**src/rtl/shift_seq_ctrl_pkg.sv**
```systemverilog
`default_nettype none
// ============================================================================
// Module   : shift_seq_pkg
// Purpose  : Shared types and default sizing for the shift-chain sequencer.
// Contents : state_t   - sequencer state (IDLE / SHIFT)
//            DEFAULT_DEPTH, DEFAULT_WIDTH - default chain geometry
// Revision : 1.0 - initial release
// ============================================================================
package shift_seq_pkg;

  localparam int DEFAULT_DEPTH = 4;
  localparam int DEFAULT_WIDTH = 8;

  typedef enum logic {
    IDLE  = 1'b0,
    SHIFT = 1'b1
  } state_t;

endpackage
`default_nettype wire

```
**src/rtl/shift_seq_ctrl_if.sv**
```systemverilog
`default_nettype none
// ============================================================================
// Module   : shift_seq_ctrl_if
// Purpose  : Bundles the vector input port, the word output stream and the
//            abort/busy side-band of the shift-chain sequencer.
// Modports : master - producer/consumer side (drives in_valid, in_data,
//                     out_ready, abort)
//            slave  - sequencer side (drives in_ready, out_valid, out_data,
//                     out_last, busy)
// Revision : 1.0 - initial release
// ============================================================================
interface shift_seq_ctrl_if
  import shift_seq_pkg::*;
#(
  parameter int DEPTH = DEFAULT_DEPTH,
  parameter int WIDTH = DEFAULT_WIDTH
) ();

  logic                   in_valid;
  logic                   in_ready;
  logic [DEPTH*WIDTH-1:0] in_data;
  logic                   out_valid;
  logic                   out_ready;
  logic [WIDTH-1:0]       out_data;
  logic                   out_last;
  logic                   abort;
  logic                   busy;

  modport master (
    output in_valid, in_data, out_ready, abort,
    input  in_ready, out_valid, out_data, out_last, busy
  );

  modport slave (
    input  in_valid, in_data, out_ready, abort,
    output in_ready, out_valid, out_data, out_last, busy
  );

endinterface
`default_nettype wire

```
**src/rtl/shift_seq_ctrl_stage.sv**
```systemverilog
`default_nettype none
// ============================================================================
// Module   : shift_stage
// Purpose  : One WIDTH-bit stage of the shift chain. Load has priority over
//            shift; with neither asserted the stage holds.
// Ports    : clk       - clock
//            reset     - asynchronous active-low clear
//            load      - capture load_data
//            shift     - capture shift_in (from the next stage up)
//            load_data - parallel load value
//            shift_in  - serial value from the neighbouring stage
//            q         - stage contents
// Revision : 1.0 - initial release
// ============================================================================
module shift_stage #(
  parameter int WIDTH = 8
) (
  input  wire logic             clk,
  input  wire logic             reset,
  input  wire logic             load,
  input  wire logic             shift,
  input  wire logic [WIDTH-1:0] load_data,
  input  wire logic [WIDTH-1:0] shift_in,
  output logic      [WIDTH-1:0] q
);

  logic [WIDTH-1:0] r_q;

  always_ff @(posedge clk or negedge reset) begin
    if (!reset) begin
      r_q <= '0;
    end else if (load) begin
      r_q <= load_data;
    end else if (shift) begin
      r_q <= shift_in;
    end
  end

  assign q = r_q;

endmodule
`default_nettype wire

```
**src/rtl/shift_seq_ctrl.sv**
```systemverilog
`default_nettype none
// ============================================================================
// Module   : shift_seq_ctrl
// Purpose  : Accepts one DEPTH-word vector, parallel-loads it into a chain of
//            shift stages and streams it out word 0 first, flagging the last
//            word. A new vector may be accepted on the last beat for
//            gap-free back-to-back streaming. abort discards the vector in
//            flight.
// Ports    : clk   - clock
//            reset - asynchronous active-low reset
//            bus   - shift_seq_ctrl_if.slave (vector in, word stream out,
//                    abort, busy)
// Revision : 1.0 - initial release
// ============================================================================
module shift_seq_ctrl
  import shift_seq_pkg::*;
#(
  parameter int DEPTH = DEFAULT_DEPTH,
  parameter int WIDTH = DEFAULT_WIDTH
) (
  input wire logic       clk,
  input wire logic       reset,
  shift_seq_ctrl_if.slave bus
);

  localparam int              C_CW   = (DEPTH > 1) ? $clog2(DEPTH) : 1;
  localparam logic [C_CW-1:0] C_LAST = C_CW'(DEPTH - 1);

  state_t          r_state;
  state_t          w_state_nxt;
  logic [C_CW-1:0] r_cnt;
  logic [C_CW-1:0] w_cnt_nxt;

  logic [WIDTH-1:0] w_stage_q  [DEPTH];
  logic [WIDTH-1:0] w_load_data[DEPTH];
  logic [WIDTH-1:0] w_shift_in [DEPTH];

  logic w_in_shift;
  logic w_last;
  logic w_beat;
  logic w_in_ready;
  logic w_load;
  logic w_clear;

  // A beat is only accepted when abort is low: abort discards the word even
  // if the consumer signalled ready in the same cycle.
  assign w_in_shift = (r_state == SHIFT);
  assign w_last     = w_in_shift && (r_cnt == C_LAST);
  assign w_beat     = w_in_shift && bus.out_ready && !bus.abort;
  assign w_in_ready = !w_in_shift || (w_last && w_beat);
  assign w_load     = bus.in_valid && w_in_ready;
  // Abort in SHIFT wipes the chain by loading zeros into every stage.
  assign w_clear    = w_in_shift && bus.abort;

  // --------------------------------------------------------------------------
  // Shift chain
  // --------------------------------------------------------------------------
  for (genvar k = 0; k < DEPTH; k++) begin : g_stage
    assign w_load_data[k] = w_load ? bus.in_data[k*WIDTH +: WIDTH] : '0;

    if (k == DEPTH - 1) begin : g_tail
      assign w_shift_in[k] = '0;
    end else begin : g_body
      assign w_shift_in[k] = w_stage_q[k+1];
    end

    shift_stage #(
      .WIDTH(WIDTH)
    ) u_stage (
      .clk      (clk),
      .reset    (reset),
      .load     (w_load || w_clear),
      .shift    (w_beat),
      .load_data(w_load_data[k]),
      .shift_in (w_shift_in[k]),
      .q        (w_stage_q[k])
    );
  end

  // --------------------------------------------------------------------------
  // State / beat-counter register
  // --------------------------------------------------------------------------
  always_ff @(posedge clk or negedge reset) begin
    if (!reset) begin
      r_state <= IDLE;
      r_cnt   <= '0;
    end else begin
      r_state <= w_state_nxt;
      r_cnt   <= w_cnt_nxt;
    end
  end

  // --------------------------------------------------------------------------
  // Next-state logic
  // --------------------------------------------------------------------------
  always_comb begin
    w_state_nxt = r_state;
    w_cnt_nxt   = r_cnt;
    case (r_state)
      IDLE: begin
        // abort is ignored here; an offered vector is always taken.
        if (w_load) begin
          w_state_nxt = SHIFT;
          w_cnt_nxt   = '0;
        end
      end
      SHIFT: begin
        if (bus.abort) begin
          w_state_nxt = IDLE;
          w_cnt_nxt   = '0;
        end else if (w_beat) begin
          if (w_last) begin
            // Stay in SHIFT when the next vector is taken on this beat.
            w_state_nxt = w_load ? SHIFT : IDLE;
            w_cnt_nxt   = '0;
          end else begin
            w_cnt_nxt = r_cnt + C_CW'(1);
          end
        end
      end
      default: begin
        w_state_nxt = IDLE;
        w_cnt_nxt   = '0;
      end
    endcase
  end

  // --------------------------------------------------------------------------
  // Output decode
  // --------------------------------------------------------------------------
  logic             w_out_valid;
  logic             w_out_last;
  logic             w_busy;
  logic [WIDTH-1:0] w_out_data;

  always_comb begin
    w_out_valid = w_in_shift;
    w_out_last  = w_last;
    w_busy      = (r_state != IDLE);
    w_out_data  = w_stage_q[0];
  end

  assign bus.in_ready  = w_in_ready;
  assign bus.out_valid = w_out_valid;
  assign bus.out_last  = w_out_last;
  assign bus.busy      = w_busy;
  assign bus.out_data  = w_out_data;

endmodule
`default_nettype wire

```
**src/flat_wrapper.sv**
```systemverilog
// flat-port wrapper written by rule: the top's interface ports become plain ports
module shift_seq_ctrl_flat import shift_seq_pkg::*;
#(
  parameter int DEPTH = DEFAULT_DEPTH,
  parameter int WIDTH = DEFAULT_WIDTH
)
  (clk, reset, bus_in_valid, bus_in_data, bus_out_ready, bus_abort, bus_in_ready, bus_out_valid, bus_out_data, bus_out_last, bus_busy);
  shift_seq_ctrl_if #(.DEPTH(DEPTH), .WIDTH(WIDTH)) bus_i ();
  input wire logic clk;
  input wire logic reset;
  input wire logic [$bits(bus_i.in_valid)-1:0] bus_in_valid;
  input wire logic [$bits(bus_i.in_data)-1:0] bus_in_data;
  input wire logic [$bits(bus_i.out_ready)-1:0] bus_out_ready;
  input wire logic [$bits(bus_i.abort)-1:0] bus_abort;
  output wire logic [$bits(bus_i.in_ready)-1:0] bus_in_ready;
  output wire logic [$bits(bus_i.out_valid)-1:0] bus_out_valid;
  output wire logic [$bits(bus_i.out_data)-1:0] bus_out_data;
  output wire logic [$bits(bus_i.out_last)-1:0] bus_out_last;
  output wire logic [$bits(bus_i.busy)-1:0] bus_busy;
  assign bus_i.in_valid = bus_in_valid;
  assign bus_i.in_data = bus_in_data;
  assign bus_i.out_ready = bus_out_ready;
  assign bus_i.abort = bus_abort;
  assign bus_in_ready = bus_i.in_ready;
  assign bus_out_valid = bus_i.out_valid;
  assign bus_out_data = bus_i.out_data;
  assign bus_out_last = bus_i.out_last;
  assign bus_busy = bus_i.busy;
  shift_seq_ctrl #(.DEPTH(DEPTH), .WIDTH(WIDTH)) u_core (.clk(clk), .reset(reset), .bus(bus_i));
endmodule
```
**config.mk**
```make
export PLATFORM = asap7
export DESIGN_NAME = shift_seq_ctrl_flat
export DESIGN_NICKNAME = d
export VERILOG_FILES = /design/src/rtl/shift_seq_ctrl_pkg.sv /design/src/rtl/shift_seq_ctrl_if.sv /design/src/rtl/shift_seq_ctrl_stage.sv /design/src/rtl/shift_seq_ctrl.sv /design/src/flat_wrapper.sv
export SDC_FILE = /design/constraint.sdc
export NUM_CORES = 1
export LEC_CHECK = 0
export CAP_MARGIN = 40
export CELL_PAD_IN_SITES_DETAIL_PLACEMENT = 0
export CELL_PAD_IN_SITES_GLOBAL_PLACEMENT = 1
export CORE_MARGIN = 1
export CORE_UTILIZATION = 25
export CORNER = TC
export DETAILED_ROUTE_END_ITERATION = 8
export DONT_BUFFER_PORTS = 1
export PLACE_DENSITY_LB_ADDON = 0.1
export SYNTH_ARGS = -nofsm -noshare
export SYNTH_HDL_FRONTEND = slang
export SYNTH_SLANG_ARGS = --single-unit
```
**constraint.sdc**
```tcl
# times in ps, capacitances in fF
create_clock -name clk -period 270 [get_ports clk]
set_input_delay 40.5 -clock clk [delete_from_list [all_inputs] [get_ports clk]]
set_output_delay 40.5 -clock clk [all_outputs]
set_load 1 [all_outputs]
```
After elaboration in Yosys (flattened, before gate mapping) --
Cells that the tools add are included.
Storage, ports and cells: register bits after elaboration 35, bits in latches 0, memory bits (writable) 0, memory bits (read-only) 0, logic and storage cells 45, memories kept 0
Cells by class: $add $sub $neg 1, $mul 0, div/mod/pow operators 0, magnitude comparators 0, equal/unequal tests 3, shifts and indexed selects 0, mux-type cells 22, bitwise logic cells 1, reduce and logical (&&, ||, !) cells 12
Operators with widths (number):
- $mux 8 | 12
- $mux 2 | 4
- $logic_and 1x1->1 | 6
- $mux 1 | 4
- $pmux 2 s2 | 1
- $ne 3x3->1 const B | 1
- $add 2x1->2 const B | 1
- $eq 2x2->1 const B | 1
- $logic_not 1->1 | 2
- $logic_or 1x1->1 | 2
- $ne 2x1->1 const B | 1
- $pmux 1 s2 | 1
- $reduce_and 2->1 | 1
- $reduce_bool 2->1 | 1
- $not 1->1 | 1

Logic depth before layout (Yosys ltp) --
depth after elaboration 10, gate-level depth with buffers 6, mapped depth without buffers 4

By module --
A second synthesis with hierarchy kept.
Unflattened totals: cell total of the unflattened synthesis 275, area, all modules 34.350 µm²
By module, submodules not included:
- shift_stage | times used 4, cells an instance 52, area each 6.853 µm²
- shift_seq_ctrl | times used 1, cells an instance 67, area each 6.940 µm²

Least setup slack after synthesis --
OpenSTA, ideal clock, no wires.
path kind register to register, start point register u_core.r_cnt[0], end point register u_core.g_stage[0].u_stage.r_q[0], arrival time 231.7 ps, slack 19.5 ps, stages on the path, launching flop included 6, cell sequence DFFASRHQNx1 -> NOR2x1 -> AOI221x1 -> NAND2x2 -> BUFx6f -> OA21x2
On the way: word-level cells in the longest chain between the ends 7, elaborated cells between the ends (all ways) 9, classes of those cells eq/ne (1); mux (2); reduce/logical (6)
RTL lines:
- from (decl) | RTL line shift_seq_ctrl.sv:31 | logic [C_CW-1:0] r_cnt;
- from (signal assigned) | RTL line shift_seq_ctrl.sv:89 | r_cnt <= w_cnt_nxt;
- $eq 2x2->1 * | RTL line shift_seq_ctrl.sv:48 | assign w_last = w_in_shift && (r_cnt == C_LAST);
- $logic_and 1x1->1 * | RTL line shift_seq_ctrl.sv:48
- $logic_and 1x1->1 * | RTL line shift_seq_ctrl.sv:50 | assign w_in_ready = !w_in_shift || (w_last && w_beat);
- $logic_or 1x1->1 * | RTL line shift_seq_ctrl.sv:50
- $logic_and 1x1->1 * | RTL line shift_seq_ctrl.sv:51 | assign w_load = bus.in_valid && w_in_ready;
- $mux 8 / $logic_or 1x1->1 (equally long branches) | RTL line shift_seq_ctrl.sv:59, shift_seq_ctrl.sv:72
- $mux 8 / $reduce_bool 2->1 (equally long branches)
- to (signal assigned) | RTL line shift_seq_ctrl_stage.sv:33 | r_q <= load_data;
- to (signal assigned) | RTL line shift_seq_ctrl_stage.sv:35 | r_q <= shift_in;
- to (decl) | RTL line shift_seq_ctrl_stage.sv:27 | logic [WIDTH-1:0] r_q;
Every way passes the cells marked *; elsewhere a longest branch is shown, timed or not. A chain may end at the register's enable or synchronous reset.

Final worst setup path --
start point register u_core.r_state (netlist: u_core.bus.busy), end point output bus_out_last
On the way: word-level cells in the longest chain between the ends 1
RTL lines:
- from (decl) | RTL line shift_seq_ctrl.sv:29 | state_t r_state;
- from (signal assigned) | RTL line shift_seq_ctrl.sv:88 | r_state <= w_state_nxt;
- $logic_and 1x1->1 | RTL line shift_seq_ctrl.sv:48
- to (decl) | RTL line flat_wrapper.sv:18 | output wire logic [$bits(bus_i.out_last)-1:0] bus_out_last;
No other way between the ends.

==> impl_metrics.toml <==
[grt]
grt_pass1_wl_mm = 1.06
grt_overflow = 0
grt_pass1_vias = 1928
grt_max_degree = 36
gr-usage-all-layers_pct = 5.68

[sta]
setup_violations = 0
drv_slew = 0
period_share_pct = 95.8
tightest_slew_ps = 164
fmaxAchievable_ghz = 3.87
clock_skew_ps = 4.80
fin_tns_setup_ps = 0
relSlewSlack_pct = 48.7
fin_crit_ps = 259
report.final.hold_viol_count = 0

[finish]
synthToLayoutAreaGrowth_pct = 23.3
multi_input_area_um2 = 10.5
instances_no_fill = 324
num-fill-cells = 542
diodes = 0
drive_above_1_share_pct = 31.2
layout_common_cells = "37 x INVx1, 35 x DFFASRHQNx1, 35 x TIEHIx1"
final_common_cell = "INVx1"
seqCellArea_um2 = 13.3
fin_area_um2 = 32.9
finish.net_count = 287

[worst_setup_path]
path_delay_family = "buffers and inverters"
worstPathRequired_ps = 230
arrival_ps = 218
critPathSlowestCell = "DFFASRHQNx1"
crit_chain = "BUFx3 > BUFx4f > OR3x1 > INVx1"
cpPeakStageDelay_ps = 66
path_buf_inv = 3
endpoint_kind = "output pin"
path_class = "register to output pin"
start_kind = "register"
crit_path_max_fanout = 13

[yosys]
ys_seq_elements = 35
ys_seq_area_share_pct = 49.7
synthCells = 188
syn-cell-area_um2 = 26.7
ys.warnings.count = 1
avgSynthCellArea_um2 = 0.142
synth_cell_types = 21

[route]
routedWlPerCell_um = 2.19
ant_nets = 0
dr.pass1.iters = 4
avgViaCountPerCell = 6.41
drt_iter0_drc = 74
drt-total-wl_um = 711
drt_drc_violations_left = 0
vias = 2078

[floorplanning]
num_rows = 37
fp.dieH_um = 12.3
fp.dieArea_um2 = 152
start_util_pct = 26.1
fp.dieW_um = 12.3
io_pins = 49
core_um2 = 102

[hold_path]
holdCritPathClass = "input port to register"

[place]
gp_congestion = 0.503
dp.cells = 287
dpl_cell_area_um2 = 29.7
io_buffers = 0
dp_hpwl_um = 440

[clock_network]
cts_inserted_buffers = 5
clk_pin_slew_ps = 33
htree_num_levels = 2
cts_buffer_depth = 2
cts_root_buffer = "BUFx2"
cts.sinks = 35
clock_latency_ps = 52
cts_tree = "built"

[power_and_ir_drop]
cellLeakagePower_nw = 18.7
p_per_area_mw_per_mm2 = 16700
peakVddDrop_mv = 2.92
finalPower_uw = 549

[outcome]
status = "finished clean"

[flow_run]
drv_cap = 0
==> logic make-up (layout without fill, tap and decap cells) <==
kind of cell           Yosys count  in the layout  synth area share (%)
flip-flops                      35             35                  49.7
AO/OA/AOI/OAI                   64             65                  27.3
AND/OR/NAND/NOR                 33             33                  11.0
other                            1             35                 0.164
buffers and inverters           55             82                  11.8
==> Yosys cell counts <==
library cell  instances  area [µm²]
BUFx3                 2       0.175
TIEHIx1               1      0.0437
AOI21x1               1       0.117
AO31x2                1       0.233
NAND2x1               1      0.0875
OA22x2                1       0.146
NAND2x2               1       0.146
BUFx2                12       0.875
AO32x1               32        3.73
OR3x1                25        2.19
DFFASRHQNx1          35        13.3
OA21x2               25        2.55
NOR2x1                2       0.175
AND2x2                3       0.262
AND3x1                1      0.0875
AOI221x1              1       0.204
INVx2                 1      0.0583
BUFx6f                3       0.437
INVx1                37        1.62
AO21x1                2       0.175
AO22x1                1       0.131
==> path summary, 6_finish.rpt <==
check	to	slack, ps	startpoint	depth (start not counted)
worst max-delay path	bus_out_last	11	u_core.bus.busy$_DFF_PN0_	4
worst min-delay path	u_core.g_stage[0].u_stage.q[7]$_DFFE_PN0P_	4	bus_in_data[7]	2
worst max register to register	u_core.g_stage[3].u_stage.q[5]$_DFFE_PN0P_	11	u_core.bus.busy$_DFF_PN0_	6
worst min register to register	u_core.g_stage[3].u_stage.q[2]$_DFFE_PN0P_	66	u_core.g_stage[3].u_stage.q[2]$_DFFE_PN0P_	2
max in group asynchronous	u_core.g_stage[1].u_stage.q[4]$_DFFE_PN0P_	222	reset	1
min in group asynchronous	u_core.g_stage[3].u_stage.q[5]$_DFFE_PN0P_	12	reset	1
==> metal layers <==
layer / up-vias / GRT usage [%] / wire length (µm)
M2: 1158 / 12.0 / 271
M6: 0 / 0 / 0
M4: 33 / 2.83 / 68
M1: 757 / - / -
M5: 0 / 2.52 / 39
M7: - / 0 / 0
M3: 130 / 10.7 / 331
==> report_power, final <==
group / switching (mW) / internal (mW) / leakage, nW / total [mW]
Combinational: 0.117 / 0.115 / 11.9 / 0.232
Sequential: 0.0176 / 0.202 / 5.83 / 0.220
Clock: 0.0510 / 0.0467 / 0.887 / 0.0977
Total: 0.186 / 0.363 / 18.7 / 0.549
==> cell type report <==
| cell class | count | area share (%) |
|---|---|---|
| Clock buffer | 7 | 2.26 |
| Timing Repair Buffer | 37 | 9.21 |
| Multi-Input combinational cell | 98 | 32.0 |
| Sequential cell | 35 | 40.3 |
| Inverter | 38 | 5.09 |
| Tie cell | 35 | 4.65 |
| Tap cell | 74 | 6.55 |
==> timing repair <==
item,4_1_cts,5_1_grt
setup buffers,2,3
pin swaps,1,1
resized for setup,0,2
hold buffers,12,12
endpoints found under the setup margin,2,25
gates cloned,1,0
endpoints found under the hold margin,45,12
==> state kept, by name, summed over array words and instances, names as in the netlist <==
signal	cells
u_core.r_cnt	2
u_core.bus.busy	1
u_core.g_stage.u_stage.q	32
==> stage by stage <==
step / utilization [%] / setup WS (ps) / hold slack, ps
6_report: 32.1 / 11.3 / 4.19
5_1_grt: 32.1 / -0.0840 / -0.00223
4_1_cts: 30.9 / 0.452 / 0.234
3_5_place_dp: 29.0 / 14.7 / 20.2
3_3_place_gp: 29.0 / 18.7 / 20.2
2_1_floorplan: - / 19.5 / 19.3
Power figures use the tool's default switching activity.
